[src/rtl/lc2k_alu_pkg.sv]
// Shared encodings and helpers for the LC2K multi-cycle ALU.
package lc2k_alu_pkg;

    localparam logic [2:0] OP_ADD = 3'd0;
    localparam logic [2:0] OP_NOR = 3'd1;
    localparam logic [2:0] OP_EQ  = 3'd2;
    localparam logic [2:0] OP_SUB = 3'd3;
    localparam logic [2:0] OP_MUL = 3'd4;

    typedef enum logic [1:0] {
        ST_IDLE    = 2'd0,
        ST_MUL_RUN = 2'd1,
        ST_DONE    = 2'd2
    } state_e;

    function automatic logic is_legal_op(input logic [2:0] op, input logic mul_en);
        return (op <= OP_SUB) || ((op == OP_MUL) && mul_en);
    endfunction

endpackage

[src/rtl/lc2k_alu_mul_iter.sv]
// Iterative shift-add multiplier: one multiplier bit per cycle, DATA_WIDTH cycles.
module lc2k_alu_mul_iter #(
    parameter int DATA_WIDTH = 32,
    parameter int CNT_W      = $clog2(DATA_WIDTH + 1)
) (
    input  logic                  clk,
    input  logic                  reset,
    input  logic                  start,
    input  logic [DATA_WIDTH-1:0] a,
    input  logic [DATA_WIDTH-1:0] b,
    output logic                  done,
    output logic [DATA_WIDTH-1:0] product
);

    logic [DATA_WIDTH-1:0] mcand_q, mcand_d;
    logic [DATA_WIDTH-1:0] mplier_q, mplier_d;
    logic [DATA_WIDTH-1:0] acc_q, acc_d;
    logic [CNT_W-1:0]      cnt_q, cnt_d;
    logic                  run_q, run_d;
    logic                  done_q, done_d;

    always_comb begin
        mcand_d  = mcand_q;
        mplier_d = mplier_q;
        acc_d    = acc_q;
        cnt_d    = cnt_q;
        run_d    = run_q;
        done_d   = 1'b0;
        if (start) begin
            mcand_d  = a;
            mplier_d = b;
            acc_d    = '0;
            cnt_d    = '0;
            run_d    = 1'b1;
        end else if (run_q) begin
            if (mplier_q[0]) begin
                acc_d = acc_q + mcand_q;
            end
            mcand_d  = mcand_q << 1;
            mplier_d = mplier_q >> 1;
            cnt_d    = cnt_q + CNT_W'(1);
            // Fixed iteration count; no early exit on a zero multiplier.
            if (cnt_q == CNT_W'(DATA_WIDTH - 1)) begin
                run_d  = 1'b0;
                done_d = 1'b1;
            end
        end
    end

    always_ff @(posedge clk or posedge reset) begin
        if (reset) begin
            mcand_q  <= '0;
            mplier_q <= '0;
            acc_q    <= '0;
            cnt_q    <= '0;
            run_q    <= 1'b0;
            done_q   <= 1'b0;
        end else begin
            mcand_q  <= mcand_d;
            mplier_q <= mplier_d;
            acc_q    <= acc_d;
            cnt_q    <= cnt_d;
            run_q    <= run_d;
            done_q   <= done_d;
        end
    end

    assign done    = done_q;
    assign product = acc_q;

endmodule

[src/rtl/lc2k_alu_mc.sv]
// LC2K multi-cycle ALU: handshake FSM, single-cycle ops and iterative MUL.
module lc2k_alu_mc
    import lc2k_alu_pkg::*;
#(
    parameter int DATA_WIDTH = 32,
    parameter bit MUL_EN     = 1'b1,
    localparam int CNT_W     = $clog2(DATA_WIDTH + 1)
) (
    input  logic                  clk,
    input  logic                  reset,
    input  logic                  in_valid,
    output logic                  in_ready,
    input  logic [2:0]            op,
    input  logic [DATA_WIDTH-1:0] a,
    input  logic [DATA_WIDTH-1:0] b,
    output logic                  out_valid,
    input  logic                  out_ready,
    output logic [DATA_WIDTH-1:0] result,
    output logic                  eq_flag,
    output logic                  zero_flag,
    output logic                  illegal_op,
    output logic                  busy
);

    state_e                state_q, state_d;
    logic [DATA_WIDTH-1:0] result_q, result_d;
    logic                  valid_q, valid_d;
    logic                  eq_q, eq_d;
    logic                  zero_q, zero_d;
    logic                  illegal_q, illegal_d;

    logic                  accept;
    logic                  mul_start;
    logic                  mul_done;
    logic [DATA_WIDTH-1:0] mul_product;

    assign accept    = in_valid && in_ready;
    assign mul_start = accept && (op == OP_MUL) && MUL_EN;

    lc2k_alu_mul_iter #(
        .DATA_WIDTH(DATA_WIDTH),
        .CNT_W     (CNT_W)
    ) u_mul (
        .clk    (clk),
        .reset  (reset),
        .start  (mul_start),
        .a      (a),
        .b      (b),
        .done   (mul_done),
        .product(mul_product)
    );

    always_comb begin
        state_d   = state_q;
        result_d  = result_q;
        valid_d   = valid_q;
        eq_d      = eq_q;
        zero_d    = zero_q;
        illegal_d = illegal_q;
        unique case (state_q)
            ST_IDLE: begin
                if (accept) begin
                    eq_d      = 1'b0;
                    illegal_d = 1'b0;
                    if (mul_start) begin
                        state_d = ST_MUL_RUN;
                    end else begin
                        state_d = ST_DONE;
                        valid_d = 1'b1;
                        if (!is_legal_op(op, MUL_EN)) begin
                            result_d  = '0;
                            illegal_d = 1'b1;
                        end else begin
                            unique case (op)
                                OP_ADD:  result_d = a + b;
                                OP_NOR:  result_d = ~(a | b);
                                OP_SUB:  result_d = a - b;
                                default: begin
                                    result_d = '0;
                                    eq_d     = (a == b);
                                end
                            endcase
                        end
                        zero_d = (result_d == '0);
                    end
                end
            end
            ST_MUL_RUN: begin
                if (mul_done) begin
                    state_d  = ST_DONE;
                    valid_d  = 1'b1;
                    result_d = mul_product;
                    zero_d   = (mul_product == '0);
                end
            end
            ST_DONE: begin
                if (out_ready) begin
                    state_d = ST_IDLE;
                    valid_d = 1'b0;
                end
            end
            default: state_d = ST_IDLE;
        endcase
    end

    always_ff @(posedge clk or posedge reset) begin
        if (reset) begin
            state_q   <= ST_IDLE;
            result_q  <= '0;
            valid_q   <= 1'b0;
            eq_q      <= 1'b0;
            zero_q    <= 1'b0;
            illegal_q <= 1'b0;
        end else begin
            state_q   <= state_d;
            result_q  <= result_d;
            valid_q   <= valid_d;
            eq_q      <= eq_d;
            zero_q    <= zero_d;
            illegal_q <= illegal_d;
        end
    end

    assign in_ready   = (state_q == ST_IDLE) && !reset;
    assign busy       = (state_q != ST_IDLE);
    assign out_valid  = valid_q;
    assign result     = result_q;
    assign eq_flag    = eq_q;
    assign zero_flag  = zero_q;
    assign illegal_op = illegal_q;

endmodule

[config.mk]
export PLATFORM = ihp-sg13g2
export DESIGN_NAME = lc2k_alu_mc
export DESIGN_NICKNAME = d
export VERILOG_FILES = /design/src/rtl/lc2k_alu_pkg.sv /design/src/rtl/lc2k_alu_mul_iter.sv /design/src/rtl/lc2k_alu_mc.sv
export SDC_FILE = /design/constraint.sdc
export NUM_CORES = 1
export LEC_CHECK = 0
export BUFFER_PORTS_ARGS = -buffer_cell sg13g2_buf_4
export CAP_MARGIN = 10
export CORE_ASPECT_RATIO = 1.2
export CORE_MARGIN = 24
export CORE_UTILIZATION = 61
export DETAILED_ROUTE_END_ITERATION = 8
export GPL_ROUTABILITY_DRIVEN = 0
export HOLD_SLACK_MARGIN = 0.12
export PLACE_DENSITY = 0.82
export SKIP_LAST_GASP = 1
export SYNTH_ARGS = -nofsm -noshare
export SYNTH_HDL_FRONTEND = slang
export SYNTH_SLANG_ARGS = --single-unit
export TNS_END_PERCENT = 10
[constraint.sdc]
create_clock -name clk -period 5.47 [get_ports clk]
set_input_delay 0 -clock clk [delete_from_list [all_inputs] [get_ports clk]]
set_output_delay 0 -clock clk [all_outputs]
set_load 0.02 [all_outputs]
* After elaboration in Yosys (flattened, before gate mapping)
Index checks and enable logic that the tools add are counted.
** Storage, ports and cells
- Register bits :: 142
- Bits of input ports :: 71
- Output and inout bits :: 38
** Operators by class
- Add/subtract/negate cells :: 4
- Magnitude comparators :: 1
- Equality and inequality tests :: 11
- Mux-type cells :: 43
- Bitwise operators :: 2
- Reduce and logical (&&, ||, !) cells :: 20
** Operators by type and width (count)
- $mux 32 :: 14
- $pmux 32 s3 :: 1
- $add 32x32->32 :: 2
- $logic_not 32->1 :: 2
- $pmux 32 s2 :: 1
- $eq 32x32->1 :: 1
- $not 32->32 :: 1
- $or 32x32->32 :: 1
- $sub 32x32->32 :: 1
- $mux 1 :: 18
- $mux 6 :: 2
- $mux 2 :: 4
- $reduce_bool 2->1 :: 4
- $add 6x1->6 const B :: 1
- $eq 6x5->1 const B :: 1
- $ne 2x2->1 const B :: 3
- $pmux 2 s3 :: 1
- $reduce_and 5->1 :: 1
- $reduce_and 2->1 :: 2
- $reduce_and 4->1 :: 1
- $eq 3x1->1 const B :: 1
- $eq 3x2->1 const B :: 1
- $eq 3x3->1 const B :: 1
- $le 3x2->1 const B :: 1
- other kinds (13) :: 15

* Logic depth before layout (Yosys ltp)
Gate-level depths: netlist of run 1.
- Depth after elaboration :: 11
- Gate-level depth with buffers :: 22

* Hierarchy
A second synthesis of run 1 with hierarchy kept.
** Second synthesis, totals
- Cell total of the unflattened synthesis :: 1883
- Area total of the unflattened synthesis :: 24159.5 um^2
** By module, submodules not included
- lc2k_alu_mc :: times used 1, cells each 1119, area an instance 12946.7 um^2, sequential area each 1861.6 um^2
- lc2k_alu_mul_iter :: times used 1, cells each 764, area an instance 11212.8 um^2, sequential area each 5094.8 um^2

* Worst setup path before layout of run 1
No wires, ideal clock.
- Kind :: in2reg
- Start point :: in a[6]
- End point :: reg zero_q, in the netlist zero_flag
- Setup time :: 129 ps
- Arrival time :: 2329 ps
- Data required time :: 5341 ps
- Setup slack :: 3012 ps
- Stages on the path :: 21
- Buffers on the path :: 5
- Cells stage by stage :: buf_8 xor2_1 nor4_2 and2_1 a22oi_1 buf_4 a21o_1 buf_4 a221oi_1 or4_1 buf_8 nand4_1 a21o_1 a221oi_1 buf_2 nor4_1 nor3_2 or4_1 and4_1 nand4_1 o21ai_1
** On the way
- Cells in the longest elaborated chain, start to end :: 11
- Elaborated cells on any way between the ends :: 13
** Ends and longest elaborated chain
- from (decl) :: line lc2k_alu_mc.sv:14 : input logic [DATA_WIDTH-1:0] a,
- branches (longest 2 deep; another with $sub 32x32->32)
- $pmux 32 s3 * :: line lc2k_alu_mc.sv:74 : unique case (op)
- $mux 32 * :: line lc2k_alu_mc.sv:70 : if (!is_legal_op(op, MUL_EN)) begin
- $mux 32 * :: line lc2k_alu_mc.sv:65 : if (mul_start) begin
- $mux 32 * :: line lc2k_alu_mc.sv:62 : if (accept) begin
- $mux 32 * :: line lc2k_alu_mc.sv:60 : unique case (state_q)
- $logic_not 32->1 * :: line lc2k_alu_mc.sv:84 : zero_d = (result_d == '0);
- $mux 1 * :: line lc2k_alu_mc.sv:65
- $mux 1 * :: line lc2k_alu_mc.sv:62
- $pmux 1 s2 * :: line lc2k_alu_mc.sv:60
- to (signal assigned) :: line lc2k_alu_mc.sv:119 : zero_q <= zero_d;
- to (decl) :: line lc2k_alu_mc.sv:29 : logic zero_q, zero_d;
Every way passes the cells marked *. The select of a mux whose other input is x is not followed.
A chain may end at the register's enable or synchronous reset.

* Worst setup path in the final report of run 1
- Start point :: in b[0]
- End point :: reg zero_q, in the netlist zero_flag
** On the way
- Cells in the longest elaborated chain, start to end :: 11
- Elaborated cells on any way between the ends :: 13
** Ends and longest elaborated chain
- from (decl) :: line lc2k_alu_mc.sv:15 : input logic [DATA_WIDTH-1:0] b,
- branches (longest 2 deep; another with $sub 32x32->32)
- $pmux 32 s3 * :: line lc2k_alu_mc.sv:74
- $mux 32 * :: line lc2k_alu_mc.sv:70
- $mux 32 * :: line lc2k_alu_mc.sv:65
- $mux 32 * :: line lc2k_alu_mc.sv:62
- $mux 32 * :: line lc2k_alu_mc.sv:60
- $logic_not 32->1 * :: line lc2k_alu_mc.sv:84
- $mux 1 * :: line lc2k_alu_mc.sv:65
- $mux 1 * :: line lc2k_alu_mc.sv:62
- $pmux 1 s2 * :: line lc2k_alu_mc.sv:60
Marked as above.

==> flow_metrics.tcl, run 1 <==
set metrics [dict create \
    detail_route.wirelength_mm 54.6 \
    yosys_warnings 1 \
    status "finished, violations left" \
    grt_max_degree 17 \
    critPathCaptureType "flip-flop" \
    synth_fp_nets 1872 \
    post-dp-hpwl_mm 42.7 \
    grt_util_all_layers 0.122 \
    wire_length_per_cell_um 28.2 \
    total_gr_overflow 0 \
    floorplan.initialDensity 0.621 \
    power.static_leakage_nw 851 \
    period_minus_slack_ns 3.13 \
    worst_min_delay_path_category "input port to flip-flop" \
    cts_repair_resize_count 0 \
    fin_setup_tns_ns 0 \
    crit_path_max_fanout 8 \
    detail_route.drc_violations 0 \
    clock_latency_on_the_worst_skew_pair_ns 0.37 \
    cts.htree.levels 5 \
    avgSynthCellArea_um2 12.6 \
    cts.sinks 142 \
    number_of_diodes_added_for_antenna_fixing 0 \
    yosys_most_used_dff "sg13g2_dfrbpq_1" \
    cts_tree "built" \
    die_h_um 260 \
    dr.pass1.iters 5 \
    power.ir.vdd_worst_mv 3.20 \
    fin_worst_skew_ns 0.00902 \
    comb_power_share 0.319 \
    timing_hold_violations_final 0 \
    die_area_um2 58200 \
    post_route_cells_drive_above_1_share 0.0857 \
    postSynthCellCount 1801 \
    placedCellCount 1797 \
    grt_setup_unrepaired "false" \
    synth_sequential_area_ratio 0.306 \
    finalSetupViolations 0 \
    numCtsBuffers 49 \
    worst-setup-path-type "input port to flip-flop" \
    finalHoldWorstSlack_ns 0.178 \
    grt_first_pass_wirelength_mm 85.1 \
    cell_internal_pwr_w 0.00364 \
    finalNonFillerCells 1936 \
    metal2Wirelength_mm 26.1 \
    maxClockFrequency_mhz 320 \
    clock_tree.root_cell "sg13g2_buf_8" \
    share_clk_of_total_power 0.243 \
    detail-route-antenna-nets 0 \
    fp-row-count 55 \
    ys_types 36 \
    worst-endpoint-arrival_ns 3.37 \
    power-per-cell-area_nw_per_um2 201 \
    fillCellCount 1700 \
    numPortBuffers 108 \
    max_fanout_violation_count 1 \
    die_x_um 224 \
    cp-start-kind "input port" \
    drv_slew 0 \
    detailroute.via_count 13428 \
    metal4RoutedLength_mm 5.59 \
    final_common_cell "sg13g2_o21ai_1" \
    final_min_period_over_clock_period 0.572 \
    pin_count 109 \
    seq_cells_post_synth 142 \
    cap_viol_max_count 0 \
    power_frac_seq 0.437 \
    mostFrequentLayoutCells "sg13g2_o21ai_1 (200), sg13g2_nor2_1 (193), sg13g2_nand2_1 (182)" \
    drc_violation_total_after_the_first_tritonroute_iteration 1514 \
    failing_checks "fanout limit" \
    num-nets-final 1995 \
    tap_cells 0 \
    slew_headroom 0.821 \
    switching_power_w 0.00160 \
    worst-endpoint-required_ns 5.71 \
    number_of_buffers_between_clock_root_and_the_deepest_sink 3 \
    metal3_wirelength_mm 22.6 \
    synth_area_um2 22700 \
    area.growth.synth_to_final_pct 14.7 \
    slew_worst_pin_ns 0.449 \
    avgViaCountPerCell 6.94 \
    worst_setup_hold_path_clk_slew_ns 0.02 \
    number_of_antenna_violations_at_the_first_check_in_global_routing 0 \
    first_global_vias 12588 \
    power_switching_share 0.305 \
    core_um2 36600 \
]
==> worst max-delay path, stage by stage <==
cell	delay (ns)
sg13g2_dlygate4sd3_1	0.37
sg13g2_buf_4	0.10
sg13g2_buf_1	0.17
sg13g2_and2_1	0.16
sg13g2_a221oi_1	0.09
sg13g2_a21o_1	0.15
sg13g2_a22oi_1	0.18
sg13g2_a21oi_1	0.11
sg13g2_o21ai_1	0.23
sg13g2_a22oi_1	0.23
sg13g2_mux2_1	0.17
sg13g2_a221oi_1	0.26
sg13g2_and2_1	0.15
sg13g2_nand4_1	0.12
sg13g2_nor4_1	0.30
sg13g2_nand4_1	0.17
sg13g2_nor4_1	0.14
sg13g2_nand4_1	0.14
sg13g2_o21ai_1	0.12
==> layout make-up <==
class,instances,area (µm²),share of cell area
Clock buffer,49,1500,0.0577
Clock inverter,14,76.2,0.00292
Inverter,75,408,0.0157
Multi-Input combinational cell,1340,13400,0.513
Sequential cell,142,6960,0.267
Timing Repair Buffer,316,3770,0.144
==> state kept, by name, summed over array words and instances, names as in the netlist <==
signal / count
result: 32
state_q: 2
u_mul.cnt_q: 6
zero_flag: 1
out_valid: 1
u_mul.mcand_q: 32
u_mul.product: 32
u_mul.run_q: 1
eq_flag: 1
u_mul.mplier_q: 32
illegal_op: 1
u_mul.done: 1
==> synthesized netlist by cell type, types with 6 or more instances <==
cell,number,area share
sg13g2_o21ai_1,200,0.080
sg13g2_buf_1,194,0.062
sg13g2_nor2_1,193,0.062
sg13g2_nand2_1,182,0.058
sg13g2_dfrbpq_1,142,0.31
sg13g2_a21oi_1,129,0.051
sg13g2_xnor2_1,82,0.052
sg13g2_inv_1,75,0.018
sg13g2_a221oi_1,64,0.041
sg13g2_nor3_1,58,0.023
sg13g2_nor2b_1,53,0.021
sg13g2_nand3_1,46,0.018
sg13g2_mux2_1,44,0.035
sg13g2_a21o_1,43,0.024
sg13g2_nand2b_1,40,0.016
sg13g2_xor2_1,34,0.022
sg13g2_buf_2,33,0.013
sg13g2_and2_1,29,0.012
sg13g2_nor4_1,26,0.012
sg13g2_a22oi_1,25,0.012
sg13g2_nand4_1,25,0.012
sg13g2_or2_1,18,0.0072
sg13g2_and3_1,13,0.0073
sg13g2_buf_4,11,0.0070
sg13g2_or3_1,9,0.0050
sg13g2_or4_1,7,0.0045
sg13g2_and4_1,6,0.0038
sg13g2_buf_8,6,0.0062
==> routing by layer <==
metal,GRT usage,part of all wire,vias to the layer above
Metal5,0,0.0052,-
Metal1,-,-,6468
Metal2,0.307,0.48,6053
Metal3,0.179,0.41,875
Metal4,0.0181,0.10,32
==> power groups by stage <==
| stage | combinational, W | sequential (W) | clock (W) |
|---|---|---|---|
| floorplan | 0.00132 | 0.00214 | 0 |
| global placement | 0.00152 | 0.00228 | 0 |
| detailed placement | 0.00158 | 0.00229 | 0 |
| CTS | 0.00164 | 0.00229 | 0.00127 |
| global route | 0.00182 | 0.00233 | 0.00133 |
| finish | 0.00167 | 0.00229 | 0.00128 |
==> metrics by stage <==
stage	utilization	worst slack, ns	instance area [µm²]	power [W]
floorplan	-	2.84	22700	0.00346
global placement	0.635	2.46	23300	0.00380
detailed placement	0.635	2.41	23300	0.00387
CTS	0.712	2.42	26100	0.00521
global route	0.712	2.14	26100	0.00549
finish	0.712	2.34	26100	0.00524
==> path summary, 6_finish.rpt <==
check,from,end,slack [ns],cells after the start
max,b[0],zero_flag,2.34,19
min in group asynchronous,reset,result[3],0.35,3
min,op[1],result[21],0.18,6
max in group asynchronous,reset,u_mul.product[24],4.02,8
min reg2reg,result[7],result[7],0.28,2
max reg2reg,u_mul.product[14],u_mul.product[30],2.40,16
==> repair_timing <==
action | 4_1_cts | 5_1_grt
endpoints found under the hold margin | 82 | 0
hold buffers | 76 | 0
setup buffers | 0 | 0
==> kinds of logic after synthesis <==
family                    synth area share
muxes                               0.0351
and+or+nand+nor                      0.270
buffers and inverters                0.106
AOI/OAI and AO/OA                    0.209
DFF                                  0.306
xor gates and xnor gates            0.0740
(Power assumes the default switching activity.)
==> run 2: changes to the inputs <==
ABC_AREA = 1   (was default)
PLACE_DENSITY = 0.83   (was 0.82)
clock period = 3 ns   (was 5.47 ns; I/O delays follow)
==> run 2 against run 1 <==
The run still ends with fanout limit unresolved. Sequential share of layout area grew 1.4 points. Wire length shrank 7.8%. Die area shrank 10%. Critical path depth grew 14. Count of clock-buffer cells in the layout is the same. Synthesized cell count shrank 5.3%. Register-to-register slack lost 2.3 ns. Utilization grew 6.8 points. Flip-flop and latch count is the same. Critical path type unchanged. Largest power group unchanged. Highest routed layer unchanged.
==> flow_metrics.tcl, run 2 <==
set metrics [dict create \
    status "finished, violations left" \
    failing_checks "fanout limit" \
    floorplan.initialDensity 0.628 \
    post_synth_main_area_contributors "sg13g2_dfrbpq_1 (35%), sg13g2_nand2_1 (9.1%), sg13g2_a21oi_1 (9.0%), sg13g2_o21ai_1 (8.1%), sg13g2_nor2_1 (7.6%)" \
    fillCellCount 1412 \
    synth_fp_nets 1776 \
    area.growth.synth_to_final_pct 24.3 \
    metal2Wirelength_mm 24.7 \
    power_frac_seq 0.431 \
    timing_hold_violations_final 0 \
    post_route_cells_drive_above_1_share 0.142 \
    slew_headroom 0.843 \
    number_of_antenna_violations_at_the_first_check_in_global_routing 0 \
    core_um2 31700 \
    worst_path_max_delay_cell "sg13g2_dlygate4sd3_1" \
    detail_route.wirelength_mm 50.4 \
    die_h_um 246 \
    number_of_diodes_added_for_antenna_fixing 0 \
    metal3_wirelength_mm 21.9 \
    grt_util_all_layers 0.126 \
    ys_types 30 \
    period_minus_slack_ns 2.88 \
    crit_path_max_fanout 4 \
    post-dp-hpwl_mm 38.3 \
    power-per-cell-area_nw_per_um2 373 \
    power.static_leakage_nw 619 \
    pin_count 109 \
    worst_setup_hold_path_clk_slew_ns 0.03 \
    synth_sequential_area_ratio 0.349 \
    cell_internal_pwr_w 0.00637 \
    post-synth-top-area-fraction 0.349 \
    numCtsBuffers 49 \
    final_common_cell "sg13g2_inv_1" \
    die_x_um 213 \
    cp_common_cell "sg13g2_nor2_1" \
    switching_power_w 0.00286 \
    total_gr_overflow 0 \
    placedCellCount 1860 \
    synth.largest_area_cell "sg13g2_dfrbpq_1" \
    yosys.cell_count.top_type "sg13g2_nand2_1" \
    dr.pass1.iters 5 \
    cap_viol_max_count 0 \
    power_switching_share 0.310 \
    number_of_buffers_between_clock_root_and_the_deepest_sink 3 \
    detailroute.via_count 12600 \
    crit_path_max_incr_delay_ns 0.36 \
    drc_violation_total_after_the_first_tritonroute_iteration 971 \
    avgViaCountPerCell 6.26 \
    worst-endpoint-arrival_ns 3.12 \
    cts.sinks 142 \
    num-nets-final 2072 \
    worst-setup-path-type "input port to flip-flop" \
    reg2reg_depth 35 \
    metal4RoutedLength_mm 3.66 \
    detail_route.drc_violations 0 \
    worst-endpoint-required_ns 3.24 \
    yosys_warnings 1 \
    worst_hold_path.num_cells 5 \
    avgSynthCellArea_um2 11.7 \
    grt_max_degree 17 \
    crit_cells 33 \
    cts.htree.levels 5 \
    wire_length_per_cell_um 25.0 \
    comb_power_share 0.317 \
    postSynthCellCount 1705 \
    tap_cells 0 \
    synth_area_um2 19900 \
    cts_tree "built" \
    maxClockFrequency_mhz 347 \
    fin_worst_skew_ns 0.00622 \
    critPathCaptureType "flip-flop" \
    die_area_um2 52400 \
    worst_min_delay_path_category "input port to flip-flop" \
    finalSetupViolations 0 \
    max_fanout_violation_count 1 \
    netlist_top_cells_count "sg13g2_nand2_1 (251), sg13g2_inv_1 (248), sg13g2_nor2_1 (208), sg13g2_a21oi_1 (198), sg13g2_o21ai_1 (177)" \
    clock_tree.root_cell "sg13g2_buf_8" \
    slew_worst_pin_ns 0.394 \
    drv_slew 0 \
    grt_first_pass_wirelength_mm 78.4 \
    critical_path.n_buffers_inverters 2 \
    seq_cells_post_synth 142 \
    power.ir.vdd_worst_mv 15.2 \
    first_global_vias 12032 \
    fp-row-count 51 \
    grt_setup_unrepaired "true" \
    share_clk_of_total_power 0.252 \
    cp-start-kind "input port" \
    yosys_most_used_dff "sg13g2_dfrbpq_1" \
    mostFrequentLayoutCells "sg13g2_inv_1 (262), sg13g2_nand2_1 (249), sg13g2_nor2_1 (207)" \
    numPortBuffers 108 \
    final_min_period_over_clock_period 0.960 \
    detail-route-antenna-nets 0 \
    fin_setup_tns_ns 0 \
    clock_latency_on_the_worst_skew_pair_ns 0.37 \
    finalNonFillerCells 2013 \
    cpLargestDelayFamily "simple AND/OR/NAND/NOR gates" \
]
run 2: changes by cell type after synthesis, sizes merged, moves of 60 or more:
| cell | delta |
|---|---|
| buf | -186 |
| a221oi | -60 |
| a21oi | +70 |
| nand2 | +157 |
| xnor2 | -68 |
| inv | +178 |
run 2: cell families after synthesis:
group / Yosys count / share of synthesized area
buffers and inverters: 311 / 0.0913
xor gates and xnor gates: 17 / 0.0124
muxes: 1 / 0.000911
and+or+nand+nor: 817 / 0.349
AOI/OAI and AO/OA: 417 / 0.197
DFF: 142 / 0.349
run 2: final timing paths:
| check | slack, ns | from | to |
|---|---|---|---|
| hold / removal | 0.14 | op[0] | u_mul.product[0] |
| setup / recovery | 0.12 | a[0] | zero_flag |
| max in group asynchronous | 1.73 | reset | u_mul.mplier_q[22] |
| hold reg to reg | 0.29 | result[8] | result[8] |
| setup reg to reg | 0.14 | u_mul.product[0] | u_mul.product[31] |
| min in group asynchronous | 0.49 | reset | state_q[0] |
run 2: power by group through the flow:
stage / clock network [W] / logic (W) / registers [W]
CTS: 0.00231 / 0.00284 / 0.00397
floorplan: 0 / 0.00178 / 0.00398
global placement: 0 / 0.00263 / 0.00397
global route: 0.00243 / 0.00321 / 0.00403
detailed placement: 0 / 0.00272 / 0.00398
finish: 0.00232 / 0.00292 / 0.00398
run 2: per-layer routing:
metal | vias to the layer above | part of all wire | global-route usage
Metal2 | 5683 | 0.49 | 0.313
Metal4 | 17 | 0.073 | 0.00627
Metal1 | 6255 | - | -
Metal3 | 645 | 0.44 | 0.199
Metal5 | - | 0.0023 | 0
run 2: final cells by class:
class                      count  area (µm²)  share of cell area
sequential                   142        6960               0.281
inverter                     253        1390              0.0560
multi-input combinational   1252       11200               0.451
timing repair buffer         303        3660               0.148
clock buffer                  49        1500              0.0608
clock inverter                14        76.2             0.00308
run 2: per-stage QoR:
stage,hold WS (ns),power (W),util,instance area (µm²),worst slack [ns]
floorplan,0.0644,0.00576,-,19900,0.370
global placement,0.195,0.00660,0.687,21800,0.282
detailed placement,0.197,0.00670,0.687,21800,0.181
CTS,0.121,0.00912,0.775,24600,0.173
global route,0.138,0.00967,0.780,24800,-0.0707
finish,0.140,0.00922,0.780,24800,0.120
run 2: tightest hold or removal path, cell delays in order:
cell and delay (ns):
sg13g2_buf_4 0.07, sg13g2_nor4_2 0.06, sg13g2_inv_1 0.15, sg13g2_nand2_1 0.08
sg13g2_a21oi_1 0.08
run 2: what timing repair did:
action / 4_1_cts / 5_1_grt
endpoints found under the hold margin: 97 / 0
hold buffers: 74 / 0
endpoints found under the setup margin: 0 / 8
resized for setup: 0 / 7
setup buffers: 0 / 16
==> run 3: changes to the inputs <==
CORE_MARGIN = 20   (was 24)
==> run 3 against run 2 <==
The run still ends with fanout limit unresolved. Worst hold slack improved by 0.0087 ns. Wire length decreased by 0.84%. First-iteration DRC count up 4.7%. Total power hardly changed. Register-to-register slack gained 0.06 ns. Sequential power barely moved. Combinational power barely moved. Critical path depth increased by 2. Worst setup slack improved by 0.012 ns. Critical path type unchanged. Via count decreased by 0.27%. Flip-flop and latch count did not move.
==> flow_metrics.tcl, run 3 (synthesis results as in run 2) <==
set metrics [dict create \
    cts.sinks 142 \
    number_of_buffers_between_clock_root_and_the_deepest_sink 3 \
    cts_tree "built" \
    number_of_antenna_violations_at_the_first_check_in_global_routing 0 \
    place_worst_setup_slack_ns 0.158 \
    cts.htree.levels 5 \
    die_area_um2 48800 \
    critPathCaptureType "flip-flop" \
    final_common_cell "sg13g2_inv_1" \
    numPortBuffers 108 \
    clock_latency_on_the_worst_skew_pair_ns 0.37 \
    worst_path_max_delay_cell "sg13g2_dlygate4sd3_1" \
    detailroute.via_count 12566 \
    slew_worst_pin_ns 0.461 \
    grt_setup_unrepaired "true" \
    first_global_vias 11850 \
    detail_route.drc_violations 0 \
    drv_slew 0 \
    finalSetupViolations 0 \
    crit_path_max_incr_delay_ns 0.36 \
    crit_path_max_fanout 4 \
    final_min_period_over_clock_period 0.956 \
    total_gr_overflow 0 \
    layout.cell_area.non_filler_um2 24800 \
    postPlaceCellArea_um2 21800 \
    fin_worst_skew_ns 0.0105 \
    area.growth.synth_to_final_pct 24.5 \
    drc_violation_total_after_the_first_tritonroute_iteration 1017 \
    fp-row-count 51 \
    wire_length_per_cell_um 24.8 \
    worst-endpoint-arrival_ns 3.12 \
    timing_hold_violations_final 0 \
    grt_first_pass_wirelength_mm 76.6 \
    worst_hold_path.num_cells 5 \
    dr.pass1.iters 4 \
    die_x_um 205 \
    num-nets-final 2072 \
    power-per-cell-area_nw_per_um2 372 \
    status "finished, violations left" \
    slew_headroom 0.816 \
    grt_util_all_layers 0.132 \
    p_total_w 0.00922 \
    clock_tree.root_cell "sg13g2_buf_8" \
    worst_slack_ns 0.132 \
    worst_setup_hold_path_clk_slew_ns 0.03 \
    core_um2 31700 \
    floorplan.initialDensity 0.628 \
    numCtsBuffers 49 \
    period_minus_slack_ns 2.87 \
    avgViaCountPerCell 6.24 \
    maxClockFrequency_mhz 349 \
    grt_max_degree 17 \
    worst-endpoint-required_ns 3.25 \
    post_route_cells_drive_above_1_share 0.145 \
    detail_route.wirelength_mm 49.9 \
    fin_setup_tns_ns 0 \
    worst-setup-path-type "input port to flip-flop" \
    reg2reg_depth 34 \
    hold_end "u_mul.cnt_q[5]" \
    reg2reg_from "u_mul.product[0]" \
    detail-route-antenna-nets 0 \
    number_of_diodes_added_for_antenna_fixing 0 \
    worst_min_delay_path_category "input port to flip-flop" \
    die_h_um 238 \
    power.ir.vdd_worst_mv 6.04 \
    power.static_leakage_nw 622 \
    mostFrequentLayoutCells "sg13g2_inv_1 (262), sg13g2_nand2_1 (247), sg13g2_nor2_1 (205)" \
    tap_cells 0 \
    max_fanout_violation_count 1 \
    cap_viol_max_count 0 \
    cp_common_cell "sg13g2_nand2_2" \
    pin_count 109 \
    finalHoldWorstSlack_ns 0.149 \
    rrSetupSlack_ns 0.20 \
    failing_checks "fanout limit" \
    cp-start-kind "input port" \
    hold_start "op[0]" \
    post-dp-hpwl_mm 37.6 \
    critical_path.reg2reg.endpoint "u_mul.product[30]" \
]
-- run 3: cell types whose count changed in the layout (fill, tap and decap cells not counted), moves of 2 or more --
cell / previous run / this run
sg13g2_nor2b_1: 21 / 19
sg13g2_nand2_2: 90 / 92
sg13g2_nor2b_2: 2 / 4
sg13g2_nor2_1: 207 / 205
sg13g2_buf_8: 33 / 35
sg13g2_nor2_2: 5 / 7
sg13g2_nand2_1: 249 / 247
-- run 3: worst max-delay path by stage --
stage,start,endpoint,cells past startpoint
final,a[0],zero_flag,35
after detailed placement,a[2],zero_flag,33
after global routing,a[0],zero_flag,33
after CTS,a[1],zero_flag,35
after floorplan,reset,eq_flag,1
after global placement,a[2],zero_flag,33
-- run 3: layer usage --
layer   vias to the layer above  routed length, µm  track usage  share of wire
Metal4                        4               3870      0.00588          0.078
Metal1                     6251                  -            -              -
Metal5                        -                 21            0        0.00042
Metal2                     5660              24600        0.330           0.49
Metal3                      651              21500        0.206           0.43
-- run 3: what timing repair did --
item	CTS	global route
endpoints found under the hold margin	80	0
setup buffers	0	19
endpoints found under the setup margin	0	3
hold buffers	74	0
gates resized for setup	0	15
-- run 3: per-stage QoR --
stage	utilization	instances
after floorplan	-	1705
after global placement	0.687	1857
after detailed placement	0.687	1857
after CTS	0.775	1994
after global routing	0.781	2013
final	0.781	2013
-- run 3: worst max-delay path, delay by kind of cell --
family / cells / cell delay [ns]
AO/OA/AOI/OAI: 2 / 0.26
buffers and inverters: 2 / 0.47
AND/OR/NAND/NOR: 31 / 2.39
-- run 3: where the power goes --
part           internal, W  total, W  switching (W)
clock              0.00159   0.00232       0.000726
combinational      0.00115   0.00293        0.00177
sequential         0.00363   0.00397       0.000334
-- run 3: layout make-up --
class | instances | area [µm²]
Clock inverter | 14 | 76.2
Multi-Input combinational cell | 1252 | 11200
Inverter | 253 | 1390
Timing Repair Buffer | 303 | 3680
Fill cell | 1401 | 6940
Clock buffer | 49 | 1500
Sequential cell | 142 | 6960
